===== src/rtl/full_fn_acc_seq.sv =====
// Custom-instruction sequencer that streams samples through an external pipelined
// function into an external FP accumulator, and reads back the sum or the sample count.
module full_fn_acc_seq #(
   parameter int FN_LATENCY  = 43,
   parameter int ACC_LATENCY = 8,
   parameter int CNT_W       = 16
) (
   input  logic        clock,
   input  logic        reset,
   input  logic        clk_en,
   input  logic        start,
   input  logic [1:0]  n,
   input  logic [31:0] dataa,
   output logic [31:0] result,
   output logic        done,
   output logic [31:0] fn_x,
   input  logic [31:0] fn_r,
   output logic [31:0] acc_x,
   output logic        acc_n,
   input  logic [31:0] acc_r
);

   typedef enum logic [1:0] {
      IDLE  = 2'd0,
      DRAIN = 2'd1,
      RESP  = 2'd2
   } state_t;

   localparam logic [1:0] OP_READ = 2'd2;

   state_t                state;
   logic [1:0]            op;
   logic [FN_LATENCY-1:0] vld_sr;
   logic [FN_LATENCY-1:0] clr_sr;
   logic [7:0]            inflight;
   logic [7:0]            acc_drain;
   logic [CNT_W-1:0]      sample_cnt;
   logic                  accept;
   logic                  tvld;
   logic                  tclr;
   logic                  drained;

   assign accept  = (state == IDLE) && start && !n[1];
   assign tvld    = vld_sr[FN_LATENCY-1];
   assign tclr    = clr_sr[FN_LATENCY-1];
   assign drained = (inflight == 8'd0) && (acc_drain == 8'd0);

   assign fn_x  = dataa;
   assign acc_x = tvld ? fn_r : 32'h0000_0000;
   assign acc_n = tvld & tclr;

   // Tags travel alongside the external function so the tail knows whether fn_r is a real sample.
   always_ff @(posedge clock) begin
      if (reset) begin
         vld_sr <= '0;
         clr_sr <= '0;
      end else if (clk_en) begin
         vld_sr[0] <= accept;
         clr_sr[0] <= accept && (n == 2'd1);
         for (int i = 1; i < FN_LATENCY; i++) begin
            vld_sr[i] <= vld_sr[i-1];
            clr_sr[i] <= clr_sr[i-1];
         end
      end
   end

   // acc_drain covers the accumulator's own latency after the last sample leaves the function.
   always_ff @(posedge clock) begin
      if (reset) begin
         inflight   <= 8'd0;
         acc_drain  <= 8'd0;
         sample_cnt <= '0;
      end else if (clk_en) begin
         if (accept && !tvld) begin
            inflight <= inflight + 8'd1;
         end else if (!accept && tvld) begin
            inflight <= inflight - 8'd1;
         end

         if (tvld) begin
            acc_drain <= 8'(ACC_LATENCY);
         end else if (acc_drain != 8'd0) begin
            acc_drain <= acc_drain - 8'd1;
         end

         if (tvld) begin
            if (tclr) begin
               sample_cnt <= {{(CNT_W-1){1'b0}}, 1'b1};
            end else if (sample_cnt != {CNT_W{1'b1}}) begin
               sample_cnt <= sample_cnt + 1'b1;
            end
         end
      end
   end

   always_ff @(posedge clock) begin
      if (reset) begin
         state  <= IDLE;
         op     <= 2'd0;
         done   <= 1'b0;
         result <= 32'h0000_0000;
      end else if (clk_en) begin
         case (state)
            IDLE: begin
               if (start) begin
                  op <= n;
                  if (n[1]) begin
                     state <= DRAIN;
                  end else begin
                     state  <= RESP;
                     done   <= 1'b1;
                     result <= 32'h0000_0000;
                  end
               end
            end
            DRAIN: begin
               if (drained) begin
                  state  <= RESP;
                  done   <= 1'b1;
                  result <= (op == OP_READ) ? acc_r : 32'(sample_cnt);
               end
            end
            RESP: begin
               state <= IDLE;
               done  <= 1'b0;
            end
            default: begin
               state <= IDLE;
               done  <= 1'b0;
            end
         endcase
      end
   end

endmodule


===== config.mk =====
export PLATFORM = ihp-sg13g2
export DESIGN_NAME = full_fn_acc_seq
export DESIGN_NICKNAME = d
export VERILOG_FILES = /design/src/rtl/full_fn_acc_seq.sv
export SDC_FILE = /design/constraint.sdc
export NUM_CORES = 1
export LEC_CHECK = 0
export BUFFER_PORTS_ARGS = -buffer_cell sg13g2_buf_2
export CAP_MARGIN = 20
export CORE_MARGIN = 20
export CORE_UTILIZATION = 35
export CTS_BUF_LIST = sg13g2_buf_4 sg13g2_buf_8
export CTS_CLUSTER_DIAMETER = 150
export DETAILED_ROUTE_END_ITERATION = 10
export MAX_ROUTING_LAYER = Metal4
export SETUP_SLACK_MARGIN = 0.1
export SLEW_MARGIN = 10
export SYNTH_ARGS = -nofsm -noshare
export SYNTH_HDL_FRONTEND = slang
export SYNTH_SLANG_ARGS = --single-unit

===== constraint.sdc =====
create_clock -name clock -period 1.6 [get_ports clock]
set_input_delay 0.32 -clock clock [delete_from_list [all_inputs] [get_ports clock]]
set_output_delay 0.32 -clock clock [all_outputs]
set_load 0.02 [all_outputs]

==> flow_summary.json <==
{
  "cts_tree": "done",
  "dr_wl_metal3_um": 10600,
  "numCtsBuffers": 49,
  "grtUsageTotal": 0.0841,
  "syn_avg_cell_area_um2": 16.2,
  "final_nets": 1303,
  "worstPathRequired_ns": 1.78,
  "vias_per_cell": 5.41,
  "crit_path_end_kind": "register",
  "final_util": 0.443,
  "route.detailed.drc": 0,
  "timing.fmax_mhz": 719,
  "gp_congestion": 0.608,
  "core_mm2": 0.0393,
  "cts-root-buf": "buf_8",
  "drv_fanout": 1,
  "grt_max_degree": 17,
  "chipHeight_um": 241,
  "crit_path_cell_trace": "nor4_2 -> nand2_2 -> or3_2 -> buf_1 -> and4_1 -> a21o_1",
  "synth-seq-cells": 155,
  "wl_metal2_um": 15400,
  "die-area_mm2": 0.0579,
  "fin_setup_tns_ns": 0,
  "wirelength_um": 26500,
  "grt_pass1_vias": 6786,
  "netlist-cell-type-count": 35,
  "ant_nets": 0,
  "drv_cap": 0,
  "fin_crit_sh": 0.869,
  "yosys_warnings": 1,
  "finalMaxSlewViolations": 0,
  "arrival_ns": 1.57,
  "hold_slack_ns": 0.202,
  "rsz0062_at_grt": "no",
  "fillCellCount": 2390,
  "vias": 6513,
  "cts_htree_levels": 5,
  "dr.pass1.iters": 4,
  "wl_metal4_um": 478,
  "worstSetupPathType": "reg2reg",
  "power.leakage_nw": 1450,
  "ctsHoldBuffers": 0,
  "grt_pass1_wl_um": 42000,
  "n_tap_cell": 0,
  "setup_viol": 0,
  "period_minus_slack_ns": 1.39,
  "dr.max_layer_used": "Metal4",
  "die_w_um": 241,
  "max-slew-margin-rel": 0.867,
  "synth_ff_type": "dfrbpq_1",
  "layout-drive-gt1-share": 0.174,
  "finClkSkew_ns": 0.00547,
  "worstSetupStartpoint": "acc_drain[0]",
  "start_kind": "register",
  "synth_area_mm2": 0.0141,
  "setup_ws_ns": 0.210,
  "ir_worst_vdd_mv": 8.31,
  "first_iter_violations": 280,
  "wl_per_cell_um": 22.0,
  "hold_viol_final": 0,
  "clockBufferDepth": 3,
  "powerDensity_mw_per_mm2": 521,
  "outcome": "complete, but fails checks",
  "grt_overflow_total": 0,
  "initial_core_util": 0.358,
  "areaGrowthSynthToFinish_pct": 23.6,
  "tightestPinTransition_ns": 0.332,
  "cp_max_fo": 8,
  "clk_latency_ns": 0.30,
  "port_buffers": 135,
  "hp-start": "acc_r[22]",
  "path_clk_slew_ns": 0.03,
  "yosysSeqAreaShare": 0.539,
  "grt_antenna_before_repair": 0,
  "hpwl_um": 20300,
  "violations": "max-fanout violations",
  "preCtsSetupSlack_ns": 0.117,
  "worst_path_max_delay_cell": "or3_2",
  "ios": 200,
  "hp-class": "in2reg",
  "worstReg2RegStart": "acc_drain[0]",
  "num_rows": 52,
  "diodes": 0,
  "postSynthCellCount": 868,
  "critical_path.max_stage_delay_ns": 0.29,
  "clock-sinks": 155
}
==> metrics by stage <==
step | power [mW] | cell area [µm²] | cells
global route | 9.36 | 17400 | 1204
detailed placement | 5.68 | 16200 | 1148
global placement | 5.68 | 16200 | 1148
finish | 9.07 | 17400 | 1204
floorplan | 5.60 | 15200 | 1022
CTS | 9.12 | 17400 | 1202
==> critical path: cells and delay by family (launching register included) <==
| kind | cells | cell delay [ns] |
|---|---|---|
| buffers and inverters | 1 | 0.16 |
| flip-flops | 1 | 0.22 |
| AO/OA/AOI/OAI | 1 | 0.10 |
| AND/OR/NAND/NOR | 4 | 0.78 |
==> layout make-up <==
cell class	instances	area, µm²	share of cell area
clock inverter	5	27.2	0.00156
inverter	11	59.9	0.00344
clock buffer	49	1160	0.0664
sequential	155	7600	0.436
tie	155	1120	0.0646
multi-input combinational	598	5450	0.313
timing repair buffer	231	2000	0.115
==> routing by layer <==
metal   vias to the layer above  track usage
Metal1                     3552            -
Metal2                     2874        0.160
Metal3                       87       0.0907
Metal4                        0     0.000150
Metal5                        -            -
==> cell usage after synthesis (4+ instances only) <==
cell type    n  area (µm²)
nand2_1    189        1370
dfrbpq_1   155        7590
a21oi_1    127        1150
buf_1       82         595
o21ai_1     41         372
and2_1      40         363
nor2_1      37         269
nand4_1     25         272
a21o_1      23         292
nor2b_1     21         191
and4_1      18         261
nand3_1     14         127
nor3_1      13         118
inv_1       11        59.9
buf_2        9        81.6
mux2_1       8         145
a22oi_1      6        65.1
buf_4        5        72.6
nand2b_1     5        45.4
nor4_1       5        54.4
buf_8        4        94.3
or2_1        4        36.3
==> logic make-up (layout without fill, tap and decap cells) <==
kind of cell,after synthesis,after routing,synth area share
flip-flops,155,155,0.539
AND/OR/NAND/NOR,387,387,0.237
other,1,155,0.000515
XOR/XNOR,3,3,0.00309
AO/OA/AOI/OAI,200,200,0.137
buffers and inverters,114,296,0.0738
multiplexers,8,8,0.0103
==> worst paths after layout <==
check,cells past startpoint,slack [ns],to
max,6,0.21,result[20]
min,2,0.20,result[22]
max reg2reg,6,0.21,result[20]
min reg2reg,2,0.29,result[9]
==> where the power goes <==
group          internal [mW]  switching (mW)
logic                  0.129           0.223
clock network           2.25            1.17
registers               5.28          0.0162
total                   7.66            1.41
==> sequential cells by signal (all words and copies together) (netlist names) <==
signal and count:
clr_sr 43, vld_sr 43, result 32, sample_cnt 16
acc_drain 8, inflight 8, op 2, state 2
done 1
==> timing repair <==
action	in CTS	in global routing
setup endpoints to repair	22	40
cloned	0	0
pin swaps	0	1
resized for setup	3	5
setup buffers	0	2
==> placed cells by master, fill, tap and decap left out <==
cell      instances
nor2_2            1
nor4_2            2
and3_1            2
inv_1            16
nor4_1            5
or2_1             4
and4_1           18
nand2b_1          5
buf_8            51
buf_4             3
nand2_1         189
buf_2           147
a21o_1           23
and2_1           40
xnor2_1           2
a22oi_1           6
or3_1             2
nor2b_1          21
mux2_1            8
o21ai_1          41
or3_2             1
nor3_1           13
nand3b_1          2
nand4_1          25
xor2_1            1
a21oi_1         127
buf_1            79
tiehi           155
nor2_1           37
nand2_2           1
or4_1             3
a221oi_1          3
dfrbpq_1        154
nor3_2            2
nand3_1          14
dfrbpq_2          1
No activity file was read; power rests on OpenSTA's default activity.
